## src/rtl/switch_port_mc_if.sv

```systemverilog
// Ingress/egress bus of one switch port: packet write side plus arbiter request/grant and
// transmit beat. The slave modport is the port itself; master is the environment.
interface switch_port_mc_if #(
    parameter int unsigned NUM_PORTS = 4,
    parameter int unsigned DATA_W    = 8
);
    logic                 valid_in;
    logic                 ready_in;
    logic [NUM_PORTS-1:0] source_in;
    logic [NUM_PORTS-1:0] target_in;
    logic [DATA_W-1:0]    data_in;
    logic [NUM_PORTS-1:0] req;
    logic [NUM_PORTS-1:0] grant;
    logic                 valid_out;
    logic [NUM_PORTS-1:0] source_out;
    logic [NUM_PORTS-1:0] target_out;
    logic [DATA_W-1:0]    data_out;

    modport slave (
        input  valid_in, source_in, target_in, data_in, grant,
        output ready_in, req, valid_out, source_out, target_out, data_out
    );

    modport master (
        output valid_in, source_in, target_in, data_in, grant,
        input  ready_in, req, valid_out, source_out, target_out, data_out
    );
endinterface

```

## src/rtl/switch_port_mc.sv

```systemverilog
// N-port switch ingress: packet FIFO, legality check and multicast serving across partial grants.
// Optional arbitration watchdog enabled by defining SWITCH_PORT_MC_TIMEOUT_EN.
module switch_port_mc #(
    parameter int unsigned NUM_PORTS      = 4,
    parameter int unsigned DATA_W         = 8,
    parameter int unsigned DEPTH          = 8,
    parameter int unsigned TIMEOUT_CYCLES = 16
) (
    input  logic             clk,
    input  logic             rst,
    switch_port_mc_if.slave  bus,
    output logic [7:0]       drop_cnt,
    output logic             timeout
);
    localparam int unsigned AW = $clog2(DEPTH);
    localparam int unsigned EW = DATA_W + 2 * NUM_PORTS;
    localparam logic [AW:0]          PtrOne  = 1;
    localparam logic [NUM_PORTS-1:0] PortOne = 1;

    if (DEPTH < 2 || (DEPTH & (DEPTH - 1)) != 0) begin : g_bad_depth
        $error("DEPTH must be a power of two no smaller than 2");
    end
    if (TIMEOUT_CYCLES < 1) begin : g_bad_timeout
        $error("TIMEOUT_CYCLES must be at least 1");
    end

    typedef enum logic [1:0] {StIdle, StRoute, StArbWait, StTransmit} state_e;
    typedef enum logic [1:0] {PktSdp, PktMdp, PktBdp} pkt_e;

    logic [EW-1:0]        mem [DEPTH];
    logic [AW:0]          wr_ptr_q, rd_ptr_q;
    logic                 full, empty, push, pop;
    logic [NUM_PORTS-1:0] head_src, head_tgt;
    logic [DATA_W-1:0]    head_data;
    logic                 head_err;
    pkt_e                 head_type;

    state_e               state_q;
    logic [NUM_PORTS-1:0] pending_q, served_q, pending_left, granted;
    pkt_e                 pkt_type_q;
    logic [7:0]           drop_cnt_q;
    logic                 tmo_drop;
    logic                 done;

    // Extra pointer bit distinguishes full from empty when the indices match.
    assign empty = (wr_ptr_q == rd_ptr_q);
    assign full  = (wr_ptr_q[AW] != rd_ptr_q[AW]) && (wr_ptr_q[AW-1:0] == rd_ptr_q[AW-1:0]);
    assign push  = bus.valid_in && !full;
    assign {head_data, head_tgt, head_src} = mem[rd_ptr_q[AW-1:0]];

    always_ff @(posedge clk) begin
        if (push) begin
            mem[wr_ptr_q[AW-1:0]] <= {bus.data_in, bus.target_in, bus.source_in};
        end
    end

    always_ff @(posedge clk) begin
        if (rst) begin
            wr_ptr_q <= '0;
            rd_ptr_q <= '0;
        end else begin
            if (push) wr_ptr_q <= wr_ptr_q + PtrOne;
            if (pop)  rd_ptr_q <= rd_ptr_q + PtrOne;
        end
    end

    always_comb begin
        head_err = (head_src == '0) || ((head_src & (head_src - PortOne)) != '0) ||
                   (head_tgt == '0) || ((head_tgt & head_src) != '0);
        if ($countones(head_tgt) == 1) begin
            head_type = PktSdp;
        end else if (head_tgt == ~head_src) begin
            head_type = PktBdp;
        end else begin
            head_type = PktMdp;
        end
    end

    assign granted      = bus.grant & pending_q;
    assign pending_left = pending_q & ~served_q;
    assign done         = (pending_left == '0) || (pkt_type_q == PktSdp);
    assign pop          = (state_q == StRoute && head_err) ||
                          (state_q == StTransmit && done) || tmo_drop;

`ifdef SWITCH_PORT_MC_TIMEOUT_EN
    localparam int unsigned TW = $clog2(TIMEOUT_CYCLES + 1);
    logic [TW-1:0] tmo_cnt_q;
    logic          timeout_q;

    assign tmo_drop = (state_q == StArbWait) && (granted == '0) &&
                      (tmo_cnt_q == TW'(TIMEOUT_CYCLES - 1));

    always_ff @(posedge clk) begin
        if (rst) begin
            tmo_cnt_q <= '0;
            timeout_q <= 1'b0;
        end else begin
            timeout_q <= tmo_drop;
            if (state_q == StArbWait && granted == '0 && !tmo_drop) begin
                tmo_cnt_q <= tmo_cnt_q + TW'(1);
            end else begin
                tmo_cnt_q <= '0;
            end
        end
    end
    assign timeout = timeout_q;
`else
    assign tmo_drop = 1'b0;
    assign timeout  = 1'b0;
`endif

    always_ff @(posedge clk) begin
        if (rst) begin
            state_q    <= StIdle;
            pending_q  <= '0;
            served_q   <= '0;
            pkt_type_q <= PktSdp;
            drop_cnt_q <= '0;
        end else begin
            case (state_q)
                StIdle: begin
                    if (!empty) state_q <= StRoute;
                end
                StRoute: begin
                    if (head_err) begin
                        if (drop_cnt_q != 8'hFF) drop_cnt_q <= drop_cnt_q + 8'd1;
                        state_q <= StIdle;
                    end else begin
                        pending_q  <= head_tgt;
                        pkt_type_q <= head_type;
                        state_q    <= StArbWait;
                    end
                end
                StArbWait: begin
                    if (granted != '0) begin
                        served_q <= granted;
                        state_q  <= StTransmit;
                    end else if (tmo_drop) begin
                        // Partially served packets still count as dropped.
                        if (drop_cnt_q != 8'hFF) drop_cnt_q <= drop_cnt_q + 8'd1;
                        pending_q <= '0;
                        state_q   <= StIdle;
                    end
                end
                StTransmit: begin
                    pending_q <= done ? '0 : pending_left;
                    state_q   <= done ? StIdle : StArbWait;
                end
                default: state_q <= StIdle;
            endcase
        end
    end

    assign bus.ready_in   = !full;
    assign bus.req        = (state_q == StArbWait) ? pending_q : '0;
    assign bus.valid_out  = (state_q == StTransmit);
    assign bus.target_out = bus.valid_out ? served_q : '0;
    assign bus.source_out = bus.valid_out ? head_src : '0;
    assign bus.data_out   = bus.valid_out ? head_data : '0;
    assign drop_cnt       = drop_cnt_q;
endmodule

```

## src/flat_wrapper.sv

```systemverilog
// flat-port wrapper written by rule: the top's interface ports become plain ports
module switch_port_mc_flat 
#(
    parameter int unsigned NUM_PORTS      = 4,
    parameter int unsigned DATA_W         = 8,
    parameter int unsigned DEPTH          = 8,
    parameter int unsigned TIMEOUT_CYCLES = 16
)
  (clk, rst, drop_cnt, timeout, bus_valid_in, bus_source_in, bus_target_in, bus_data_in, bus_grant, bus_ready_in, bus_req, bus_valid_out, bus_source_out, bus_target_out, bus_data_out);
  switch_port_mc_if #(.NUM_PORTS(NUM_PORTS), .DATA_W(DATA_W)) bus_i ();
  input  logic clk;
  input  logic rst;
  output logic [7:0] drop_cnt;
  output logic timeout;
  input wire logic [$bits(bus_i.valid_in)-1:0] bus_valid_in;
  input wire logic [$bits(bus_i.source_in)-1:0] bus_source_in;
  input wire logic [$bits(bus_i.target_in)-1:0] bus_target_in;
  input wire logic [$bits(bus_i.data_in)-1:0] bus_data_in;
  input wire logic [$bits(bus_i.grant)-1:0] bus_grant;
  output wire logic [$bits(bus_i.ready_in)-1:0] bus_ready_in;
  output wire logic [$bits(bus_i.req)-1:0] bus_req;
  output wire logic [$bits(bus_i.valid_out)-1:0] bus_valid_out;
  output wire logic [$bits(bus_i.source_out)-1:0] bus_source_out;
  output wire logic [$bits(bus_i.target_out)-1:0] bus_target_out;
  output wire logic [$bits(bus_i.data_out)-1:0] bus_data_out;
  assign bus_i.valid_in = bus_valid_in;
  assign bus_i.source_in = bus_source_in;
  assign bus_i.target_in = bus_target_in;
  assign bus_i.data_in = bus_data_in;
  assign bus_i.grant = bus_grant;
  assign bus_ready_in = bus_i.ready_in;
  assign bus_req = bus_i.req;
  assign bus_valid_out = bus_i.valid_out;
  assign bus_source_out = bus_i.source_out;
  assign bus_target_out = bus_i.target_out;
  assign bus_data_out = bus_i.data_out;
  switch_port_mc #(.NUM_PORTS(NUM_PORTS), .DATA_W(DATA_W), .DEPTH(DEPTH), .TIMEOUT_CYCLES(TIMEOUT_CYCLES)) u_core (.clk(clk), .rst(rst), .bus(bus_i), .drop_cnt(drop_cnt), .timeout(timeout));
endmodule
```

## config.mk

```make
export PLATFORM = ihp-sg13g2
export DESIGN_NAME = switch_port_mc_flat
export DESIGN_NICKNAME = d
export VERILOG_FILES = /design/src/rtl/switch_port_mc_if.sv /design/src/rtl/switch_port_mc.sv /design/src/flat_wrapper.sv
export SDC_FILE = /design/constraint.sdc
export NUM_CORES = 1
export LEC_CHECK = 0
export ABC_AREA = 1
export ABC_CLOCK_PERIOD_IN_PS = 4880
export BUFFER_PORTS_ARGS = -buffer_cell sg13g2_buf_2
export CAP_MARGIN = 15
export CORE_ASPECT_RATIO = 0.6
export CORE_MARGIN = 25
export CORE_UTILIZATION = 65
export CTS_BUF_LIST = sg13g2_buf_8
export DETAILED_ROUTE_END_ITERATION = 12
export HOLD_SLACK_MARGIN = 0.15
export PLACE_DENSITY = 0.95
export SYNTH_ARGS = -nofsm -noshare
export SYNTH_HDL_FRONTEND = slang
export SYNTH_SLANG_ARGS = --single-unit
```

## constraint.sdc

```tcl
create_clock -name clk -period 4.88 [get_ports clk]
set_clock_uncertainty 0.2 [all_clocks]
set_input_delay 0.976 -clock clk [delete_from_list [all_inputs] [get_ports clk]]
set_output_delay 0.976 -clock clk [all_outputs]
set_load 0.02 [all_outputs]
```

## ihp-sg13g2_excerpts/config.mk

```make
# Some lines of ihp-sg13g2/config.mk
# The design's config.mk overrides what is set with ?=.
export DONT_USE_CELLS += \
sg13g2_lgcp_1 \
sg13g2_sighold \
sg13g2_slgcp_1 \
sg13g2_dfrbp_2
export CORE_MARGIN ?= 17.5
export PLACE_DENSITY ?= 0.65
export MIN_ROUTING_LAYER    ?= Metal2
export MAX_ROUTING_LAYER    ?= Metal5
```

## ihp-sg13g2_excerpts/tech.lef

```lef
# Some lines of ihp-sg13g2/lef/sg13g2_tech.lef
LAYER Metal1
  TYPE ROUTING ;
  DIRECTION HORIZONTAL ;
  PITCH 0.42 ;
  WIDTH 0.16 ;
END Metal1
LAYER Metal2
  TYPE ROUTING ;
  DIRECTION VERTICAL ;
  PITCH 0.48 ;
  WIDTH 0.20 ;
END Metal2
LAYER Metal3
  TYPE ROUTING ;
  DIRECTION HORIZONTAL ;
  PITCH 0.42 ;
  WIDTH 0.20 ;
END Metal3
LAYER Metal4
  TYPE ROUTING ;
  DIRECTION VERTICAL ;
  PITCH 0.48 ;
  WIDTH 0.20 ;
END Metal4
LAYER Metal5
  TYPE ROUTING ;
  DIRECTION HORIZONTAL ;
  PITCH 0.42 ;
  WIDTH 0.20 ;
END Metal5
# Some lines of ihp-sg13g2/lef/sg13g2_stdcell.lef
SITE CoreSite
  CLASS CORE ;
  SIZE 0.48 BY 3.78 ;
END CoreSite
```

## ihp-sg13g2_excerpts/setRC.tcl

```tcl
# Some lines of ihp-sg13g2/setRC.tcl
# Resistance in kohm and capacitance in pF, per um of wire. Final timing uses extracted values instead.
set_layer_rc -layer Metal2 -resistance 2.53519E-03 -capacitance 1.69121E-04
set_layer_rc -layer Metal3 -resistance 1.54329E-03 -capacitance 1.82832E-04
set_layer_rc -layer Metal4 -resistance 6.31424E-04 -capacitance 1.66454E-04
set_layer_rc -layer Metal5 -resistance 6.84051E-04 -capacitance 8.57431E-05
set_wire_rc -signal -resistance 2.07259E-03 -capacitance 1.73072E-04
set_wire_rc -clock -resistance 2.48603E-03 -capacitance 1.44812E-04
```

## ihp-sg13g2_excerpts/cells.lib

```liberty
/* Parts of the Liberty data used for synthesis and timing (excerpt, values as in the source). It
   holds, for a selection of cell families, the type with the most total area after synthesis of the
   first run. Some cells of the worst setup path after synthesis of the first run are included.
   Delay tables are given for some arcs of that path. Everything else is left out. */
/* ihp-sg13g2/lib/sg13g2_stdcell_typ_1p20V_25C.lib */
library (sg13g2_stdcell_typ_1p20V_25C) {
  delay_model : table_lookup;
  capacitive_load_unit (1,pf);
  leakage_power_unit : "1pW";
  time_unit : "1ns";
  voltage_unit : "1V";
  nom_temperature : 25;
  nom_voltage : 1.2;
  operating_conditions (sg13g2_stdcell_typ_1p20V_25C) {
    process : 1;
    temperature : 25;
    voltage : 1.2;
  }
  lu_table_template (TIMING_DELAY_7x7ds1) {
    variable_1 : input_net_transition;
    variable_2 : total_output_net_capacitance;
  }
  cell (sg13g2_a21oi_1) {
    area : 9.072;
    pin (Y) {
      direction : "output";
      function : "!((A1*A2)+B1)";
      timing () {
        related_pin : "A1";
        timing_sense : negative_unate;
        timing_type : combinational;
        cell_rise (TIMING_DELAY_7x7ds1) {
          index_1 ("0.0186, 0.0966, 0.174, 0.3294, 0.6408, 1.263, 2.5074");
          index_2 ("0.001, 0.0234, 0.039, 0.0648, 0.108, 0.18, 0.3");
          values ( \
            "0.0469102, 0.178703, 0.268736, 0.417645, 0.666346, 1.08112, 1.77306", \
            "0.0726478, 0.211162, 0.301619, 0.450773, 0.700058, 1.11469, 1.80719", \
            "0.0867366, 0.238452, 0.33006, 0.479457, 0.728737, 1.14493, 1.8359", \
            "0.104241, 0.286579, 0.384197, 0.536899, 0.787412, 1.20277, 1.8944", \
            "0.123357, 0.362764, 0.476565, 0.644055, 0.90416, 1.32262, 2.015", \
            "0.142695, 0.469674, 0.613915, 0.814119, 1.10644, 1.5496, 2.25152", \
            "0.167298, 0.610371, 0.806202, 1.06678, 1.42268, 1.93598, 2.69387" \
          );
        }
      }
    }
    pin (A1) {
      direction : "input";
      capacitance : 0.00301392;
    }
    pin (A2) {
      direction : "input";
      capacitance : 0.00304949;
    }
    pin (B1) {
      direction : "input";
      capacitance : 0.00287829;
    }
  }
  cell (sg13g2_buf_1) {
    area : 7.2576;
    pin (X) {
      direction : "output";
      function : "A";
      timing () {
        related_pin : "A";
        timing_sense : positive_unate;
        timing_type : combinational;
        cell_fall (TIMING_DELAY_7x7ds1) {
          index_1 ("0.0186, 0.0966, 0.174, 0.3294, 0.6408, 1.263, 2.5074");
          index_2 ("0.001, 0.0234, 0.039, 0.0648, 0.108, 0.18, 0.3");
          values ( \
            "0.0526983, 0.107891, 0.142774, 0.200168, 0.296146, 0.455843, 0.722237", \
            "0.0854813, 0.142136, 0.177085, 0.234525, 0.330515, 0.491617, 0.756459", \
            "0.105421, 0.163464, 0.198522, 0.256115, 0.352066, 0.511884, 0.778005", \
            "0.132725, 0.194589, 0.229552, 0.287209, 0.383192, 0.54323, 0.809102", \
            "0.16867, 0.237272, 0.27227, 0.32979, 0.425438, 0.585066, 0.851331", \
            "0.212305, 0.292907, 0.329177, 0.387075, 0.482603, 0.641712, 0.908017", \
            "0.262584, 0.362418, 0.402889, 0.463657, 0.559591, 0.719389, 0.985341" \
          );
        }
      }
    }
    pin (A) {
      direction : "input";
      capacitance : 0.00226339;
    }
  }
  cell (sg13g2_dfrbpq_1) {
    area : 48.9888;
    cell_leakage_power : 510.516;
    pin (Q) {
      direction : "output";
      function : "IQ";
    }
    pin (CLK) {
      direction : "input";
      capacitance : 0.00276968;
    }
    pin (D) {
      direction : "input";
      capacitance : 0.00141962;
    }
    pin (RESET_B) {
      direction : "input";
      capacitance : 0.00508666;
    }
    ff (IQ,IQN) {
      clear : "RESET_B'";
      clocked_on : "CLK";
      next_state : "D";
    }
  }
  cell (sg13g2_nand2_1) {
    area : 7.2576;
    cell_leakage_power : 81.2456;
    pin (Y) {
      direction : "output";
      function : "!(A*B)";
    }
    pin (A) {
      direction : "input";
      capacitance : 0.00288593;
    }
    pin (B) {
      direction : "input";
      capacitance : 0.00297812;
    }
  }
  cell (sg13g2_o21ai_1) {
    area : 9.072;
    cell_leakage_power : 126.64;
    pin (Y) {
      direction : "output";
      function : "!((A1+A2)*B1)";
    }
    pin (A1) {
      direction : "input";
      capacitance : 0.00337155;
    }
    pin (A2) {
      direction : "input";
      capacitance : 0.0033406;
    }
    pin (B1) {
      direction : "input";
      capacitance : 0.00320963;
    }
  }
}
```

Cells and area after synthesis of the first run, for the excerpt's cell types
Cells by type
  dfrbpq_1: count 159, area of all instances 7789.2 µm²
  nand2_1: count 220, area of all instances 1596.7 µm²
  o21ai_1: count 161, area of all instances 1460.6 µm²
  a21oi_1: count 55, area of all instances 499.0 µm²
  buf_1: count 34, area of all instances 246.8 µm²
  types not in the excerpt (27): count 363, area of all instances 3437.8 µm²
  total: count 992, area of all instances 15030.0 µm²

Slew, load and delay along the worst setup path after synthesis of the first run
Ideal clock, no wire load.
Start of the path
  path type: register to output
  clock arrival at the launching flip-flop: 0.0000 ns
Arc by arc
  dfrbpq_1: timing arc CLK->Q, transitions rise->rise, input transition 0.0000 ns, load 0.0173 pF, arc delay 0.1948 ns
  buf_16: timing arc A->X, transitions rise->rise, input transition 0.0798 ns, load 0.0908 pF, arc delay 0.1035 ns
  inv_16: timing arc A->Y, transitions rise->fall, input transition 0.0387 ns, load 0.0508 pF, arc delay 0.0316 ns
  buf_16: timing arc A->X, transitions fall->fall, input transition 0.0206 ns, load 0.0429 pF, arc delay 0.0716 ns
  buf_16: timing arc A->X, transitions fall->fall, input transition 0.0240 ns, load 0.0355 pF, arc delay 0.0718 ns
  buf_1: timing arc A->X, transitions fall->fall, input transition 0.0228 ns, load 0.0309 pF, arc delay 0.1264 ns
  a21oi_1: timing arc A1->Y, transitions fall->rise, input transition 0.1021 ns, load 0.0033 pF, arc delay 0.0880 ns
  o21ai_1: timing arc B1->Y, transitions rise->fall, input transition 0.0669 ns, load 0.0031 pF, arc delay 0.0535 ns
  o21ai_1: timing arc B1->Y, transitions fall->rise, input transition 0.0532 ns, load 0.0035 pF, arc delay 0.0465 ns
  o21ai_1: timing arc A2->Y, transitions rise->fall, input transition 0.0760 ns, load 0.0028 pF, arc delay 0.0648 ns
  a21oi_1: timing arc B1->Y, transitions fall->rise, input transition 0.0605 ns, load 0.0200 pF, arc delay 0.1759 ns
At the end point
  data arrival time: 1.0283 ns
  data required time: 3.7040 ns
  setup slack: 2.6757 ns

==> impl_metrics.py, run 1 <==
metrics = {
    "run_status": {
        "status": "finished with violations",
        "failed_checks": "max-fanout violations",
    },
    "worst_setup_path": {
        "crit_path_max_fanout": 8,
        "crit_type": "flop to primary output",
        "start_kind": "flop",
        "required_ps": 3700,
        "arrival_ps": 2300,
        "end_kind": "primary output",
    },
    "sta": {
        "period_needed_ps": 3480,
        "max_freq_ghz": 0.288,
        "rsz0062_at_grt": "no",
        "tightest_slew_ps": 397,
        "hold_viol_final": 0,
        "setup_viol": 0,
        "setup_tns_ps": 0,
        "fin_crit_sh_pct": 71.2,
        "drv_slew": 0,
        "drv_fanout": 1,
        "timing.slew.headroom_pct": 84.2,
    },
    "route": {
        "drt_wl_total_mm": 44.2,
        "drt_iter0_markers": 1368,
        "drc": 0,
        "postRouteAntennaNets": 0,
        "vias": 9418,
        "dr.pass1.iters": 5,
        "via_per_inst": 6.69,
        "wl_per_cell_um": 31.4,
    },
    "place": {
        "numPortBuffers": 52,
        "dpl.cell_count": 1219,
        "globalplace.congestion": 0.465,
        "dpl.hpwl_mm": 22.0,
    },
    "synth": {
        "ys_seq_area_share_pct": 51.8,
        "yosysMostFrequentCell": "nand2_1",
        "ys_ff_latch": 159,
        "synthFlopType": "dfrbpq_1",
        "ys_types": 32,
        "synth_area_leaders": "dfrbpq_1 (52%), nand2_1 (11%), o21ai_1 (9.7%)",
        "syn_area_um2": 15000,
        "synth.top_cells.by_count": "nand2_1 (220), o21ai_1 (161), dfrbpq_1 (159)",
        "synthCells": 992,
        "yosysWarnings": 1,
        "syn_area_per_cell_um2": 15.2,
        "synth_top_area_cell": "dfrbpq_1",
        "synth_top_area_share_pct": 51.8,
    },
    "final_layout": {
        "final_cells": 1408,
        "fin_nets": 1432,
        "fillCellCount": 535,
        "area_growth_pct": 31.9,
        "antenna_cells": 0,
        "seqCellArea_um2": 7790,
        "layout-drive-gt1-share_pct": 10.0,
        "final_util_pct": 89.3,
        "multi_input_area_um2": 5910,
    },
    "clock_tree": {
        "clockBufferDepth": 3,
        "insertion_delay_ps": 310,
        "cts_tree": "built",
        "clk_pin_slew_ps": 30,
        "h-tree-depth": 5,
        "numCtsBuffers": 49,
        "cts_root_buffer": "buf_8",
        "post-cts-setup-buffers": 0,
        "cts.sinks": 159,
    },
    "floorplan": {
        "num_tap_cells": 0,
        "fp.dieH_um": 168,
        "rows": 30,
        "die_w_um": 246,
        "ioPinCount": 54,
        "initial_core_util_pct": 67.7,
        "core_um2": 22200,
        "dieArea_um2": 41300,
    },
    "global_routing": {
        "grt_pass1_vias": 9050,
        "overflow": 0,
        "antenna_found_initial": 0,
        "track_usage_pct": 14.2,
        "grt_max_degree": 17,
        "grt_pass1_wl_mm": 68.2,
    },
    "hold_path": {
        "min_path_type": "flop to flop",
    },
    "run": {
        "drv_cap": 0,
    },
    "pwr": {
        "finalPower_mw": 5.81,
        "power.density_nw_per_um2": 293,
        "p_leak_nw": 355,
        "peakVddDrop_uv": 6230,
    },
}
[flip-flops by register name, summed over array words and instances, names as in the netlist, named ones only]
name and flops:
u_core.mem 128, u_core.drop_cnt 8, u_core.pending_q 4, u_core.rd_ptr_q 4, u_core.served_q 4, u_core.wr_ptr_q 4, u_core.pkt_type_q 2, u_core.state_q 2
[layout make-up]
class / instances / area share (%)
Timing Repair Buffer: 264 / 16.5
Clock inverter: 1 / 0.0274
Clock buffer: 49 / 5.83
Inverter: 93 / 2.73
Multi-Input combinational cell: 682 / 29.8
Sequential cell: 159 / 39.3
Tie cell: 160 / 5.86
[report_power, final]
part	total, mW	internal (mW)	switching (mW)
clock network	1.16	0.735	0.424
registers	2.45	2.28	0.169
logic	2.21	0.910	1.30
total	5.81	3.92	1.89
[critical path: stages (launching register included)]
cell,delay (ps)
dfrbpq_1,370
buf_1,230
buf_1,200
buf_1,180
buf_1,220
buf_1,240
mux2_1,210
a22oi_1,100
a21oi_1,120
buf_2,140
[kinds of logic after synthesis]
family,Yosys count,synth area share (%)
XOR/XNOR,10,0.966
multiplexers,8,0.966
other,2,0.0966
buffers and inverters,149,8.79
AND/OR/NAND/NOR,435,23.4
AO/OA/AOI/OAI,229,14.0
flip-flops,159,51.8
[repair_timing]
item                      in CTS  in global routing
hold endpoints to repair     140                  0
hold buffers                 139                  0
gates resized for setup        0                  0
[cells in the final DEF, fill, tap and decap left out, types with 12 or more instances in the layout]
cell           count
a21oi_1           55
a22oi_1           12
buf_1             73
buf_2             52
buf_8             49
dfrbpq_1         159
dlygate4sd3_1    139
inv_1             90
nand2_1          220
nand2_2           19
nand2b_1          39
nand3_1           46
nor2_1            73
o21ai_1          161
tiehi            159
[worst paths after layout]
kind,cells after the start,slack [ps],to,start
max,9,1400,bus_data_out[1],flop
min,2,140,u_core.mem[1][13],u_core.mem[1][13]
max reg2reg,20,1750,flop,flop
min reg2reg,2,140,u_core.mem[1][13],u_core.mem[1][13]
[layer usage]
layer   vias to the layer above  global-route usage, %  wire length, um
Metal3                     1025                   18.7            16600
Metal1                     4000                      -                -
Metal2                     4359                   37.4            20400
Metal4                       34                   3.23             7050
Metal5                        -                      0              201
[metrics by stage]
stage | worst slack, ps | area [um2] | hold slack [ps]
finish | 1400 | 19800 | 143
global route | 1270 | 19800 | 164
CTS | 1620 | 19800 | 150
detailed placement | 1980 | 16400 | 78.6
global placement | 2060 | 16400 | 75.5
floorplan | 2680 | 16200 | 65.5
(Power assumes the default switching activity.)
==> inputs of run 2 (changes only) <==
ABC_CLOCK_PERIOD_IN_PS = 3200   (was 4880)
CORE_UTILIZATION = 62   (was 65)
PLACE_DENSITY = 0.91   (was 0.95)
clock period = 3.2 ns   (was 4.88 ns; I/O delays follow)
==> impl_metrics.py, run 2 (synthesis results as in run 1) <==
metrics = {
    "global_routing": {
        "busiest_layer": "Metal2",
        "grt_util_metal4_pct": 1.87,
        "track_usage_pct": 12.3,
        "antenna_found_initial": 0,
        "grt_pass1_vias": 8699,
        "grt_max_degree": 17,
        "grtUsagemetal2_pct": 31.8,
        "grt_pass1_wl_mm": 61.1,
        "grt_use_metal3_pct": 17.2,
        "overflow": 0,
    },
    "clock_tree": {
        "insertion_delay_ps": 310,
        "cts_root_buffer": "buf_8",
        "cts-resized-gates": 0,
        "cts_tree": "built",
        "cts.sinks": 159,
        "clk_pin_slew_ps": 30,
        "h-tree-depth": 5,
        "numCtsBuffers": 49,
        "clockBufferDepth": 3,
        "post-cts-setup-buffers": 0,
        "hold_buffers": 142,
    },
    "final_layout": {
        "mostFrequentLayoutCell": "nand2_1",
        "fin_nets": 1440,
        "antenna_cells": 0,
        "area_growth_pct": 32.5,
        "largest_reg_flops": 128,
        "layout-drive-gt1-share_pct": 10.1,
        "final_cell_mix": "nand2_1 (220), o21ai_1 (161), dfrbpq_1 (159), tiehi (159), dlygate4sd3_1 (142)",
        "fillCellCount": 685,
    },
    "route": {
        "wl_per_cell_um": 27.6,
        "via_per_inst": 6.22,
        "dr.pass1.iters": 5,
        "postRouteAntennaNets": 0,
        "drt_iter0_markers": 1121,
        "drt_wl_total_mm": 39.0,
        "drc": 0,
        "vias": 8809,
    },
    "sta": {
        "drv_fanout": 1,
        "setup_viol": 0,
        "max_freq_ghz": 0.349,
        "timing.slew.headroom_pct": 82.1,
        "drv_slew": 0,
        "fin_crit_sh_pct": 89.5,
        "worst_slack_ps": 336,
        "setup_tns_ps": 0,
        "period_needed_ps": 2860,
        "rsz0062_at_grt": "no",
        "tightest_slew_ps": 448,
        "hold_viol_final": 0,
    },
    "run": {
        "drv_cap": 0,
    },
    "run_status": {
        "status": "finished with violations",
        "failed_checks": "max-fanout violations",
    },
    "hold_path": {
        "min_path_type": "flop to flop",
        "min_path_cells": 2,
    },
    "place": {
        "globalplace.congestion": 0.478,
        "dpl.hpwl_mm": 21.2,
        "place_ws_ps": 787,
        "numPortBuffers": 52,
    },
    "worst_setup_path": {
        "required_ps": 2360,
        "slowest_delay_ps": 340,
        "arrival_ps": 2020,
        "r2r_cells": 17,
        "worstPathCellList": "buf_1, buf_1, buf_1, buf_1, mux2_1, a22oi_1, a21oi_1, buf_2",
        "end_kind": "primary output",
        "worst_path_max_delay_cell": "dfrbpq_1",
        "crit_path_max_fanout": 8,
        "crit_type": "flop to primary output",
        "crit_top_cell": "buf_1",
        "start_kind": "flop",
    },
    "floorplan": {
        "initial_core_util_pct": 64.1,
        "core_um2": 23500,
        "rows": 31,
        "num_tap_cells": 0,
        "die_w_um": 251,
        "ioPinCount": 54,
        "fp.dieH_um": 171,
        "dieArea_um2": 42800,
    },
    "pwr": {
        "p_leak_nw": 420,
        "power.density_nw_per_um2": 440,
        "peakVddDrop_uv": 7810,
    },
}
run 2: final cells by class:
class                      count  area, um2  share of cell area [%]
sequential                   159       7790                    39.1
multi-input combinational    682       5910                    29.7
timing repair buffer         272       3360                    16.9
tie                          160       1160                    5.83
clock buffer                  49       1160                    5.80
inverter                      93        541                    2.71
clock inverter                 1       5.44                  0.0273
run 2: per-layer routing:
metal | wire length, um | vias up
Metal3 | 15400 | 728
Metal1 | - | 4013
Metal2 | 18800 | 4050
Metal4 | 4640 | 18
Metal5 | 185 | -
run 2: worst paths after layout:
path	startpoint	end	slack [ps]
max	flop	bus_data_out[1]	340
min reg2reg	u_core.mem[6][6]	u_core.mem[6][6]	150
max reg2reg	flop	u_core.rd_ptr_q[0]	480
min	u_core.mem[6][6]	u_core.mem[6][6]	150
run 2: report_power, final:
part,switching (mW),internal (mW),total [mW]
Sequential,0.236,3.47,3.71
Clock,0.649,1.12,1.77
Combinational,1.87,1.42,3.29
Total,2.75,6.01,8.76
run 2: worst max-delay path, delay by kind of cell (launching register included):
| kind | cells | cell delay (ps) |
|---|---|---|
| buffers and inverters | 5 | 980 |
| DFF | 1 | 340 |
| AOI/OAI and AO/OA | 2 | 170 |
| muxes | 1 | 210 |
run 2: metrics by stage:
stage | hold slack (ps) | cell area (um2) | std cells | total power, mW | utilization [%]
after floorplan | 65.5 | 16200 | 1150 | 5.65 | -
after global placement | 75.0 | 16400 | 1224 | 5.91 | 70.1
after detailed placement | 78.9 | 16400 | 1224 | 6.02 | 70.1
after CTS | 151 | 19900 | 1416 | 8.35 | 84.9
after global routing | 176 | 19900 | 1416 | 9.12 | 84.9
final | 153 | 19900 | 1416 | 8.76 | 84.9
